<file path="config.mk">
export PLATFORM = asap7
export DESIGN_NAME = adc_spi_responder
export DESIGN_NICKNAME = d
export VERILOG_FILES = /design/src/rtl/adc_spi_responder.sv
export SDC_FILE = /design/constraint.sdc
export NUM_CORES = 1
export LEC_CHECK = 0
export BUFFER_PORTS_ARGS = -buffer_cell BUFx2_ASAP7_75t_R
export CAP_MARGIN = 0
export CORE_MARGIN = 1.5
export CORE_UTILIZATION = 47
export CORNER = BC
export CTS_CLUSTER_SIZE = 28
export DETAILED_ROUTE_END_ITERATION = 7
export PLACE_DENSITY = 0.77
export SYNTH_ARGS = -nofsm -noshare
export SYNTH_HDL_FRONTEND = slang
export SYNTH_SLANG_ARGS = --single-unit
</file>
<file path="constraint.sdc">
# times in ps, capacitances in fF
create_clock -name clk_50 -period 190 [get_ports clk_50]
set_input_delay 9.5 -clock clk_50 [delete_from_list [all_inputs] [get_ports clk_50]]
set_output_delay 9.5 -clock clk_50 [all_outputs]
set_load 3 [all_outputs]
</file>
<file path="src/rtl/adc_spi_responder.sv">
// adc_spi_responder
// Emulates the board's 8-channel, 12-bit serial ADC at the far end of the
// ADC SPI link. The reader drives SCLK/CS/DIN. This block answers with
// caller-supplied channel values, MSB first, and learns the channel
// address for the following frame from DIN. All SPI inputs are
// oversampled in the clk_50 domain.

module adc_spi_responder #(
  parameter int DATA_W      = 12,
  parameter int LEAD_ZEROS  = 4,
  parameter int SYNC_STAGES = 2
) (
  input  logic                  clk_50,
  input  logic                  reset_n,
  input  logic                  spi_clk,
  input  logic                  spi_cs_n,
  input  logic                  spi_din,
  output logic                  spi_dout,
  output logic                  spi_dout_oe,
  input  logic [8*DATA_W-1:0]   ch_data,
  output logic [2:0]            next_ch,
  output logic                  frame_done,
  output logic                  frame_err
);

  // Frame geometry: leading zeros followed by the conversion result.
  localparam int FRAME_LEN = DATA_W + LEAD_ZEROS;
  localparam int CNT_W     = $clog2(FRAME_LEN + 1);

  // Rising-edge numbers on which the three address bits arrive (ADD2 first).
  localparam logic [CNT_W-1:0] CNT_FULL  = CNT_W'(FRAME_LEN);
  localparam logic [CNT_W-1:0] CNT_LAST  = CNT_W'(FRAME_LEN - 1);
  localparam logic [CNT_W-1:0] CNT_ZERO  = '0;
  localparam logic [CNT_W-1:0] CNT_ONE   = CNT_W'(1);
  localparam logic [CNT_W-1:0] CNT_ADD2  = CNT_W'(3);
  localparam logic [CNT_W-1:0] CNT_ADD1  = CNT_W'(4);
  localparam logic [CNT_W-1:0] CNT_ADD0  = CNT_W'(5);

  typedef enum logic [1:0] {
    S_IDLE,
    S_LOAD,
    S_SHIFT,
    S_DONE
  } state_t;

  // Synchronizer chains; the last stage is the usable value.
  logic [SYNC_STAGES-1:0] r_sclk_sync;
  logic [SYNC_STAGES-1:0] r_cs_sync;
  logic [SYNC_STAGES-1:0] r_din_sync;

  // Previous synchronized values for edge detection.
  logic r_sclk_prev;
  logic r_cs_prev;

  // Tracks how long since reset so that reset values of the synchronizer
  // are not mistaken for real pin samples.
  logic [SYNC_STAGES:0] r_prime;
  logic                 r_cs_armed;

  // Frame state and datapath.
  state_t                 r_state;
  state_t                 w_next_state;
  logic [FRAME_LEN-1:0]   r_shift;
  logic [CNT_W-1:0]       r_rise_cnt;
  logic [CNT_W-1:0]       w_rise_next;
  logic [2:0]             r_addr_cap;
  logic [2:0]             r_next_ch;
  logic                   r_frame_done;
  logic                   r_frame_err;

  // Combinational helpers.
  logic              w_sclk_s;
  logic              w_cs_s;
  logic              w_din_s;
  logic              w_sclk_rise;
  logic              w_sclk_fall;
  logic              w_cs_rise;
  logic              w_cs_fall;
  logic              w_primed;
  logic              w_done_set;
  logic              w_err_set;
  logic              w_dout;
  logic              w_oe;
  logic [DATA_W-1:0] w_sel_data;

  assign w_sclk_s    = r_sclk_sync[SYNC_STAGES-1];
  assign w_cs_s      = r_cs_sync[SYNC_STAGES-1];
  assign w_din_s     = r_din_sync[SYNC_STAGES-1];
  assign w_sclk_rise =  w_sclk_s & ~r_sclk_prev;
  assign w_sclk_fall = ~w_sclk_s &  r_sclk_prev;
  assign w_cs_rise   =  w_cs_s   & ~r_cs_prev;
  assign w_cs_fall   = ~w_cs_s   &  r_cs_prev;
  assign w_primed    = r_prime[SYNC_STAGES];
  assign w_rise_next = r_rise_cnt + CNT_ONE;

  assign spi_dout    = w_dout;
  assign spi_dout_oe = w_oe;
  assign next_ch     = r_next_ch;
  assign frame_done  = r_frame_done;
  assign frame_err   = r_frame_err;

  // Bring the asynchronous SPI pins into clk_50; SCLK/CS idle high, DIN low.
  always_ff @(posedge clk_50 or negedge reset_n) begin
    if (!reset_n) begin
      r_sclk_sync <= '1;
      r_cs_sync   <= '1;
      r_din_sync  <= '0;
      r_sclk_prev <= 1'b1;
      r_cs_prev   <= 1'b1;
    end else begin
      r_sclk_sync <= (r_sclk_sync << 1) | SYNC_STAGES'(spi_clk);
      r_cs_sync   <= (r_cs_sync   << 1) | SYNC_STAGES'(spi_cs_n);
      r_din_sync  <= (r_din_sync  << 1) | SYNC_STAGES'(spi_din);
      r_sclk_prev <= w_sclk_s;
      r_cs_prev   <= w_cs_s;
    end
  end

  // Only accept a CS falling edge after CS has genuinely been seen high, so
  // a reset released with CS already low cannot start a frame.
  always_ff @(posedge clk_50 or negedge reset_n) begin
    if (!reset_n) begin
      r_prime    <= '0;
      r_cs_armed <= 1'b0;
    end else begin
      r_prime    <= {r_prime[SYNC_STAGES-1:0], 1'b1};
      r_cs_armed <= r_cs_armed | (w_primed & w_cs_s);
    end
  end

  // Pick the channel that the upcoming frame will return.
  always_comb begin
    w_sel_data = '0;
    for (int k = 0; k < 8; k++) begin
      if (r_next_ch == 3'(k)) begin
        w_sel_data = ch_data[k*DATA_W +: DATA_W];
      end
    end
  end

  // Frame state register.
  always_ff @(posedge clk_50 or negedge reset_n) begin
    if (!reset_n) begin
      r_state <= S_IDLE;
    end else begin
      r_state <= w_next_state;
    end
  end

  // Next-state, pulse requests and pin outputs for the frame sequencer.
  always_comb begin
    w_next_state = r_state;
    w_done_set   = 1'b0;
    w_err_set    = 1'b0;
    w_dout       = 1'b0;
    w_oe         = 1'b0;
    case (r_state)
      S_IDLE: begin
        if (w_cs_fall && r_cs_armed) begin
          w_next_state = S_LOAD;
        end
      end
      S_LOAD: begin
        if (w_cs_rise) begin
          w_next_state = S_IDLE;
        end else begin
          w_next_state = S_SHIFT;
        end
      end
      S_SHIFT: begin
        w_dout = r_shift[FRAME_LEN-1];
        w_oe   = 1'b1;
        if (r_rise_cnt == CNT_FULL) begin
          // A complete frame wins even if CS rose alongside the last edge.
          w_done_set   = 1'b1;
          w_next_state = S_DONE;
        end else if (w_cs_rise) begin
          if (w_sclk_rise && (r_rise_cnt == CNT_LAST)) begin
            w_next_state = S_SHIFT;
          end else if (r_rise_cnt != CNT_ZERO) begin
            w_err_set    = 1'b1;
            w_next_state = S_IDLE;
          end else begin
            w_next_state = S_IDLE;
          end
        end
      end
      S_DONE: begin
        w_oe = 1'b1;
        // Level test so a CS rise that coincided with the last edge still
        // returns us to idle.
        if (w_cs_s) begin
          w_next_state = S_IDLE;
        end
      end
      default: begin
        w_next_state = S_IDLE;
      end
    endcase
  end

  // Shift register, edge counter, address capture and completion pulses.
  always_ff @(posedge clk_50 or negedge reset_n) begin
    if (!reset_n) begin
      r_shift      <= '0;
      r_rise_cnt   <= '0;
      r_addr_cap   <= '0;
      r_next_ch    <= '0;
      r_frame_done <= 1'b0;
      r_frame_err  <= 1'b0;
    end else begin
      r_frame_done <= w_done_set;
      r_frame_err  <= w_err_set;
      if (r_state == S_LOAD) begin
        r_shift    <= {{LEAD_ZEROS{1'b0}}, w_sel_data};
        r_rise_cnt <= '0;
        r_addr_cap <= '0;
      end else if (r_state == S_SHIFT) begin
        if (w_sclk_rise && (r_rise_cnt != CNT_FULL)) begin
          r_rise_cnt <= w_rise_next;
          if (w_rise_next == CNT_ADD2) begin
            r_addr_cap[2] <= w_din_s;
          end
          if (w_rise_next == CNT_ADD1) begin
            r_addr_cap[1] <= w_din_s;
          end
          if (w_rise_next == CNT_ADD0) begin
            r_addr_cap[0] <= w_din_s;
          end
        end
        if (w_sclk_fall && (r_rise_cnt != CNT_ZERO)) begin
          r_shift <= {r_shift[FRAME_LEN-2:0], 1'b0};
        end
        if (w_done_set) begin
          r_next_ch <= r_addr_cap;
        end
      end
    end
  end

endmodule

</file>
# == Word-level counts from Yosys, hierarchy flattened ==
# Index checks and enable logic that the tools add are counted.
# word_totals
inputBits,101
reg_bits,43
# classes
muxes,36
n_reduce_logical,21
n_addsub,1
n_eq_ne,19
n_bitwise,14
# ops
op,n
two-way mux 12 bit,8
two-way mux 16 bit,3
two-way mux 5 bit,3
AND reduction 3 bit,5
"== test 3 bit, second input constant",4
two-way mux 1 bit,12
two-way mux 2 bit,6
nonzero test 2 bit,6
"== test 5 x 3 -> 1 bit, second input constant",2
two-way mux 3 bit,3
case mux 2 bit (4 select lines),1
"== test 3 x 2 -> 1 bit, second input constant",2
OR 2 x 1 -> 2 bit,3
"adder 5 x 1 -> 5 bit, second input constant",1
bitwise AND 1 bit,5
"== test 5 x 2 -> 1 bit, second input constant",1
"== test 5 x 4 -> 1 bit, second input constant",1
"== test 5 bit, second input constant",1
"!= test 5 bit, second input constant",1
inverter 1 bit,5
nonzero test 5 bit,1
"== test 2 bit, second input constant",2
logical AND 1 bit,4
"!= test 2 bit, second input constant",2
other kinds (8),9

# == Logic depth before layout (Yosys ltp) ==
# Gate-level depths: netlist of the first run.
# logic_depth
ltp_word,10
ltp_mapped,7
mapped_depth_nobuf,5

# == Least setup slack after synthesis of the first run ==
# OpenSTA, ideal clock, no wires.
# synth_path
kind,reg-to-reg
startpoint,register r_rise_cnt[0]
endpoint,register r_shift[6]
period_less_slack_ps,198.2
arrival_time_ps,183.6
slack_ps,-8.2
n_path_buf,2
stages_incl_launch_ff,8
cell_sequence,DFFASRHQNx1 BUFx6f AND5x1 OR5x1 AND2x4 BUFx6f AOI22x1 AND2x4
# synth_between
elab_chain_cells,4
# synth_lines
element,line,source
start: declaration,64,logic [CNT_W-1:0] r_rise_cnt;
start signal: assignment,220,r_rise_cnt <= w_rise_next;
nonzero test 5 bit,231,if (w_sclk_fall && (r_rise_cnt != CNT_ZERO)) begin
logical AND 1 bit,231,
nonzero test 2 bit (no line),--,
AND reduction 2 bit (no line),--,
end signal: assignment,215,"r_shift <= {{LEAD_ZEROS{1'b0}}, w_sel_data};"
end signal: assignment,232,"r_shift <= {r_shift[FRAME_LEN-2:0], 1'b0};"
end: declaration,63,logic [FRAME_LEN-1:0] r_shift;
# No other way between the ends.
# A chain may end at the register's enable or synchronous reset.

# == Final worst setup path of the first run ==
# layout_path
startpoint,"register r_next_ch[0], in the netlist next_ch[0]"
endpoint,register r_shift[0]
# layout_between
elab_chain_cells,10
word_cells_on_any_way,17
# layout_lines
element,line,source
start: declaration,67,logic [2:0] r_next_ch;
start signal: assignment,235,r_next_ch <= r_addr_cap;
zero test 3 bit,135,if (r_next_ch == 3'(k)) begin
two-way mux 12 bit (7 in a row),135,
two-way mux 12 bit (*),135,
two-way mux 16 bit (*),214,if (r_state == S_LOAD) begin
# Every way passes the cells marked *; elsewhere a longest branch is shown, timed or not.

==> results by group, run 1 <==
Status
  • Outcome: finished, final reports clean

STA
  • Final setup violation count: 0
  • Slew headroom: 0.743
  • Tcrit/Tclk final: 0.977
  • Fin Setup TNS: 0 ps
  • RSZ-0062 raised after global routing: no
  • Post-Route Skew: 5.04 ps
  • Min Tclk post-route: 186 ps
  • Fmax: 5380 MHz
  • Pins Over Slew Limit: 0
  • Hold Slack: 5.60 ps
  • Slew @ Worst Pin: 82.1 ps
  • Fin. Hold Viols: 0

Global routing
  • First-pass GRT wire length: 1630 um
  • Total GRT Usage: 0.0809
  • Gr busiest metal: M2
  • Vias in the first global route: 3,568
  • M3 Usage GRT: 0.158
  • GRT M2 Usage: 0.174
  • Largest net degree at the start of global routing: 30
  • Grt M4 use: 0.0236
  • GRT overflow: 0

Worst setup path
  • Crit end category: register
  • Startpoint types: register
  • WS Path Type: reg -> reg
  • Crit path buf inv count: 1
  • Most common cell on crit path: AO32x1
  • Critical path peak fanout: 29
  • Slowest-stage cell, CP: DFFASRHQNx1
  • Crit-path max cell delay: 54 ps
  • Arrival @ worst endpoint: 225 ps
  • Critical path cell sequence: BUFx6f, AND2x2, AO21x1, AO32x1, AO221x1, AO32x1
  • Worst Path Required: 230 ps
  • CP delay by family, top: compound AO/OA/AOI/OAI gates

Finish
  • NumNets Final: 601
  • Post-Route Utilization: 0.650
  • Fraction of layout cells with a size suffix above 1: 0.485
  • Post-route cell area: 56.1 um2
  • Number of antenna diodes: 0
  • Area Growth Syn to Fin: 33.6%
  • Filler Cell Count: 498

Die
  • Top Ports: 108
  • Die W: 12.5 um
  • Standard-cell rows: 34
  • Core Area: 86.3 um2
  • Die Y: 12.5 um
  • Die area: 155 um2
  • Initial core utilization: 0.487

Power and ir drop
  • Max IR drop VDD: 0.00624 V
  • Clock power frac: 0.164
  • Seq pwr share: 0.437
  • Leak: 32.4 nW
  • P_int: 0.000691 W
  • Pwr/cell area: 18,800 nW/um2
  • Comb power frac: 0.399
  • Switching power: 0.000365 W
  • Switching share of power: 0.346

Logic synthesis
  • Cell Area, Synth: 42.0 um2
  • Synth Warn #: 1
  • Synth area leader: DFFASRHQNx1
  • Synth top area cells: DFFASRHQNx1, AO21x1, AND2x2
  • Area share of the largest cell type after synthesis: 0.388
  • Synth Register Bits: 43
  • Most frequent cell after synthesis: AO21x1
  • Avg Synthesized Cell Area: 0.129 um2
  • Synth Flop Type: DFFASRHQNx1
  • Mapped Cells: 325
  • Register area share after synthesis: 0.388
  • Post-synth top cells: AO21x1, DFFASRHQNx1, AND2x2
  • Synth async-reset ratio: 1.00
  • Synth unique cells: 26

Placement
  • Detailed Place HPWL: 833 um
  • Post-place instance area: 53.9 um2
  • Gpl congestion: 0.530
  • Buffers on Ports: 107

Routing
  • Final WL: 1050 um
  • DRC viols: 0
  • Initial DRT Pass Iterations: 4
  • WL/cell: 1.85 um
  • Routed Antenna Nets: 0
  • DR vias/cell: 6.72
  • Initial DRC count: 160
  • Routed via count: 3,826

Clocking
  • Clk Latency, worst-skew pair: 42 ps
  • Clk sink count: 43
  • H-tree lvl count: 2
  • Max clock buf depth: 2
  • CTS root buf: BUFx2
  • Clock tree from TritonCTS: built
  • Clk slew on worst S/H paths: 34 ps
  • Total CTS buffers: 5

Run
  • Max_cap viols: 0

Worst hold path
  • Hold/Removal Path Class: in -> async
path summary, 6_finish.rpt:
check                      slack (ps)                    from                 endpoint  depth (start not counted)
setup / recovery                    4  next_ch[0]$_DFFE_PN0P_   r_shift[0]$_DFFE_PN0P_                          6
hold / removal                      6                 reset_n      r_cs_prev$_DFF_PN1_                          5
setup reg to reg                    4  next_ch[0]$_DFFE_PN0P_   r_shift[0]$_DFFE_PN0P_                          6
hold reg to reg                    31  r_cs_sync[0]$_DFF_PN1_   r_cs_sync[1]$_DFF_PN1_                          1
max in group asynchronous         123                 reset_n  r_shift[11]$_DFFE_PN0P_                          6
min in group clk_50                 8             ch_data[64]   r_shift[4]$_DFFE_PN0P_                          4
what timing repair did:
action                     in CTS  in global routing
setup buffers                   0                  1
resized for setup               0                  3
hold buffers                   18                  0
hold endpoints to repair       34                  0
setup endpoints to repair       0                  2
power groups by stage:
stage               registers [W]  clock network, W  logic [W]
floorplan                0.000457                 0   0.000334
global placement         0.000469                 0   0.000403
detailed placement       0.000471                 0   0.000406
CTS                      0.000462          0.000174   0.000416
global route             0.000465          0.000184   0.000440
finish                   0.000461          0.000173   0.000422
state kept, by name, summed over array words and instances, names as in the netlist:
| name | count |
|---|---|
| r_prime | 3 |
| r_sclk_sync | 2 |
| r_rise_cnt | 5 |
| frame_err | 1 |
| r_cs_sync | 2 |
| r_din_sync | 2 |
| r_addr_cap | 3 |
| next_ch | 3 |
| r_state | 2 |
| frame_done | 1 |
| r_cs_prev | 1 |
| r_sclk_prev | 1 |
| r_shift | 16 |
| r_cs_armed | 1 |
final cells by class:
class                   instances  area [um2]  share of cell area
clock inverters                 3       0.277             0.00494
repair buffers                150        11.6               0.207
clock buffers                   5       0.365             0.00650
well taps                      68        1.98              0.0354
multi-input cells             227        22.3               0.398
flip-flops and latches         43        16.3               0.291
tie cells                      44        1.92              0.0343
inverters                      29        1.28              0.0229
routing by layer:
layer | up-vias | wire, um
M1 | 1459 | -
M2 | 1972 | 350
M3 | 308 | 479
M4 | 87 | 106
M5 | 0 | 114
M6 | 0 | 0
M7 | - | 0
tightest hold or removal path: cells and delay by family:
kind,cells,cell delay (ps)
buf+inv,5,61
metrics by stage:
step	power, W	std cells	worst slack, ps
after CTS	0.00105	568	3.02
after global routing	0.00109	569	0.106
after detailed placement	0.000877	542	6.56
after global placement	0.000872	542	7.74
final	0.00106	569	4.28
after floorplan	0.000790	368	-3.10
placed cells by master (no fill, tap or decap), types with 4 or more instances in the layout:
cell type    count
INVx1           28
AND2x2          42
AND3x1          23
OA211x2         20
AND2x4           4
DFFASRHQNx1     43
AO32x1           8
BUFx6f           4
NAND2x1         11
BUFx3           19
BUFx2          130
OA21x2          14
TIEHIx1         44
AOI22x1         11
AO21x1          54
NOR2x1           5
OR3x1            9
OR4x1           12
kinds of logic (layout without fill, tap and decap cells):
group	count (synthesis)	in the layout	synth area share
and+or+nand+nor	115	115	0.253
AOI/OAI and AO/OA	112	112	0.278
buffers and inverters	54	187	0.0799
DFF	43	43	0.388
other	1	44	0.00104
(Power assumes the default switching activity.)
==> run 2: changes to the inputs <==
--- a/config.mk
+++ b/config.mk
@@ -7,8 +7,10 @@
 export LEC_CHECK = 0
 export BUFFER_PORTS_ARGS = -buffer_cell BUFx2_ASAP7_75t_R
 export CAP_MARGIN = 0
+export CELL_PAD_IN_SITES_DETAIL_PLACEMENT = 1
+export CELL_PAD_IN_SITES_GLOBAL_PLACEMENT = 2
 export CORE_MARGIN = 1.5
-export CORE_UTILIZATION = 47
+export CORE_UTILIZATION = 29
 export CORNER = BC
 export CTS_CLUSTER_SIZE = 28
 export DETAILED_ROUTE_END_ITERATION = 7
==> run 2 against run 1 <==
  * Combinational power grew 2%
  * Wire length up 13%
  * Worst hold slack gained 4.4 ps
  * Die area grew 46%
  * Sequential share of layout area down 0.69 points
  * Clock power grew 29%
  * Largest cell class unchanged
==> results by group, run 2 (synthesis results as in run 1) <==
STA
  • Fin Setup TNS: 0 ps (unchanged)
  • Fin. Hold Viols: 0 (unchanged)
  • Pins Over Slew Limit: 0 (unchanged)
  • Min Tclk post-route: 184 ps (-1.95 ps)
  • Final worst slack: 6.23 ps (+1.95 ps)
  • Slew headroom: 0.804 (+0.0607)
  • Slew @ Worst Pin: 62.7 ps (-19.4 ps)
  • RSZ-0062 raised after global routing: no
  • Post-Route Skew: 2.22 ps (-2.82 ps)
  • Fmax: 5440 MHz (+1.1%)
  • Final setup violation count: 0 (unchanged)
  • Tcrit/Tclk final: 0.967 (-0.0102)

Routing
  • Final WL: 1180 um (+13%)
  • Initial DRC count: 84 (-48%)
  • Routed Antenna Nets: 0 (unchanged)
  • WL/cell: 1.99 um (+8.1%)
  • DRC viols: 0 (unchanged)
  • Initial DRT Pass Iterations: 4 (unchanged)
  • DR vias/cell: 6.29 (-6.5%)
  • Routed via count: 3,728 (-2.6%)

Finish
  • Fraction of layout cells with a size suffix above 1: 0.487 (+0.00210)
  • Commonest non-fill, non-tap cells in the layout: BUFx2, AO21x1, TIEHIx1
  • Filler Cell Count: 963 (+93%)
  • Number of flip-flops under the largest register name: 16 (unchanged)
  • Post-route cell area: 57.4 um2 (+2.4%)
  • Biggest register: r_shift
  • Area Growth Syn to Fin: 36.8%
  • Commonest non-fill, non-tap cell in the layout: BUFx2
  • Number of antenna diodes: 0 (unchanged)
  • Top flop regs: r_shift x16, r_rise_cnt x5
  • NumNets Final: 605 (+0.67%)

Die
  • Initial core utilization: 0.295 (-0.192)
  • Die area: 226 um2 (+46%)
  • Top Ports: 108 (unchanged)
  • Die Y: 15.0 um (+21%)
  • Die W: 15.0 um (+21%)
  • Standard-cell rows: 44 (+29%)
  • Core Area: 142 um2 (+65%)

Power and ir drop
  • Seq pwr share: 0.412 (-0.025)
  • Pwr Total: 0.00111 W (+5.5%)
  • Comb power frac: 0.387 (-0.012)
  • Clock power frac: 0.201 (+0.037)
  • Max IR drop VDD: 0.00444 V (-29%)
  • Pwr/cell area: 19,400 nW/um2 (+3.0%)
  • Leak: 33.9 nW (+4.6%)
  • Switching power: 0.000350 W (-4.1%)
  • P_int: 0.000764 W (+11%)
  • Switching share of power: 0.314 (-0.0316)

Placement
  • Buffers on Ports: 107 (unchanged)
  • Post-place instance area: 55.1 um2 (+2.2%)
  • Detailed Place HPWL: 972 um (+17%)
  • Gpl congestion: 0.536 (+1.2%)
  • Pre-CTS setup slack: 9.04 ps (+2.47 ps)

Worst hold path
  • Hold/Removal Path Class: in -> async

Clocking
  • Clock tree from TritonCTS: built
  • H-tree lvl count: 2 (unchanged)
  • Clk slew on worst S/H paths: 17 ps (-16 ps)
  • CTS root buf: BUFx4
  • Total CTS buffers: 5 (unchanged)
  • Clk sink count: 43 (unchanged)
  • Clk Latency, worst-skew pair: 42 ps (about the same)
  • Max clock buf depth: 2 (unchanged)

Global routing
  • GRT overflow: 0 (unchanged)
  • First-pass GRT wire length: 1870 um (+15%)
  • Largest net degree at the start of global routing: 24 (-20%)
  • Total GRT Usage: 0.0633 (-0.0176)
  • Vias in the first global route: 3,858 (+8.1%)

Status
  • Outcome: finished, final reports clean

Worst setup path
  • Crit end category: register
  • WS Path Type: reg -> reg
  • Worst Path Required: 219 ps (-11 ps)
  • Reg2reg start: r_state[0]$_DFFE_PN0P_
  • Startpoint types: register
  • Arrival @ worst endpoint: 213 ps (-13 ps)
  • Crit. Startpoint: r_state[0]$_DFFE_PN0P_
  • Critical path peak fanout: 8 (-72%)

Run
  • Max_cap viols: 0 (unchanged)
[run 2: cell count changes in the layout (fill, tap and decap cells not counted), sizes merged]
cell | before | now
INV | 32 | 29
BUF | 155 | 162
[run 2: cell type report]
class / instances / area (um2) / area share
Inverter: 29 / 1.28 / 0.0223
Timing Repair Buffer: 154 / 12.1 / 0.211
Multi-Input combinational cell: 227 / 22.3 / 0.388
Sequential cell: 43 / 16.3 / 0.284
Tap cell: 88 / 2.57 / 0.0447
Clock buffer: 8 / 0.933 / 0.0162
Tie cell: 44 / 1.92 / 0.0335
[run 2: repair_timing]
action | 4_1_cts | 5_1_grt
hold endpoints to repair | 29 | 0
endpoints found under the setup margin | 0 | 4
hold buffers | 16 | 0
setup buffers | 0 | 3
resized for setup | 0 | 0
[run 2: power by group through the flow]
| stage | sequential [W] | combinational (W) | clock [W] |
|---|---|---|---|
| 5_1_grt | 0.000464 | 0.000454 | 0.000238 |
| 3_5_place_dp | 0.000469 | 0.000422 | 0 |
| 2_1_floorplan | 0.000457 | 0.000334 | 0 |
| 4_1_cts | 0.000461 | 0.000430 | 0.000229 |
| 6_report | 0.000459 | 0.000431 | 0.000224 |
| 3_3_place_gp | 0.000468 | 0.000418 | 0 |
[run 2: routing by layer]
metal  part of all wire  wire (um)  global-route usage  up-vias
M3                 0.47        551               0.123      192
M5                 0.11        133              0.0420        0
M7                    0          0                   0        -
M1                    -          -                   -     1467
M6                    0          0                   0        0
M2                 0.34        399               0.121     1978
M4                0.084         99              0.0249       91
[run 2: critical path, stage by stage (launching register included)]
cell	delay, ps
DFFASRHQNx1	48
INVx2	14
OR4x1	43
OR4x1	35
NAND2x1	9
OA211x2	20
[run 2: final timing paths]
path / endpoint / slack, ps / cells past startpoint
setup / recovery: r_addr_cap[1]$_DFFE_PN0P_ / 6 / 5
hold / removal: r_state[1]$_DFFE_PN0P_ / 10 / 4
setup reg to reg: r_addr_cap[1]$_DFFE_PN0P_ / 6 / 5
hold reg to reg: r_sclk_sync[1]$_DFF_PN1_ / 30 / 1
max in group asynchronous: r_shift[1]$_DFFE_PN0P_ / 124 / 5
min in group clk_50: r_shift[9]$_DFFE_PN0P_ / 11 / 4
[run 2: metrics by stage]
stage | cells | hold WS (ps) | utilization
floorplan | 368 | -16.3 | -
global placement | 566 | 10.6 | 0.387
detailed placement | 566 | 10.6 | 0.387
CTS | 590 | 8.40 | 0.401
global route | 593 | 10.2 | 0.403
finish | 593 | 9.96 | 0.403
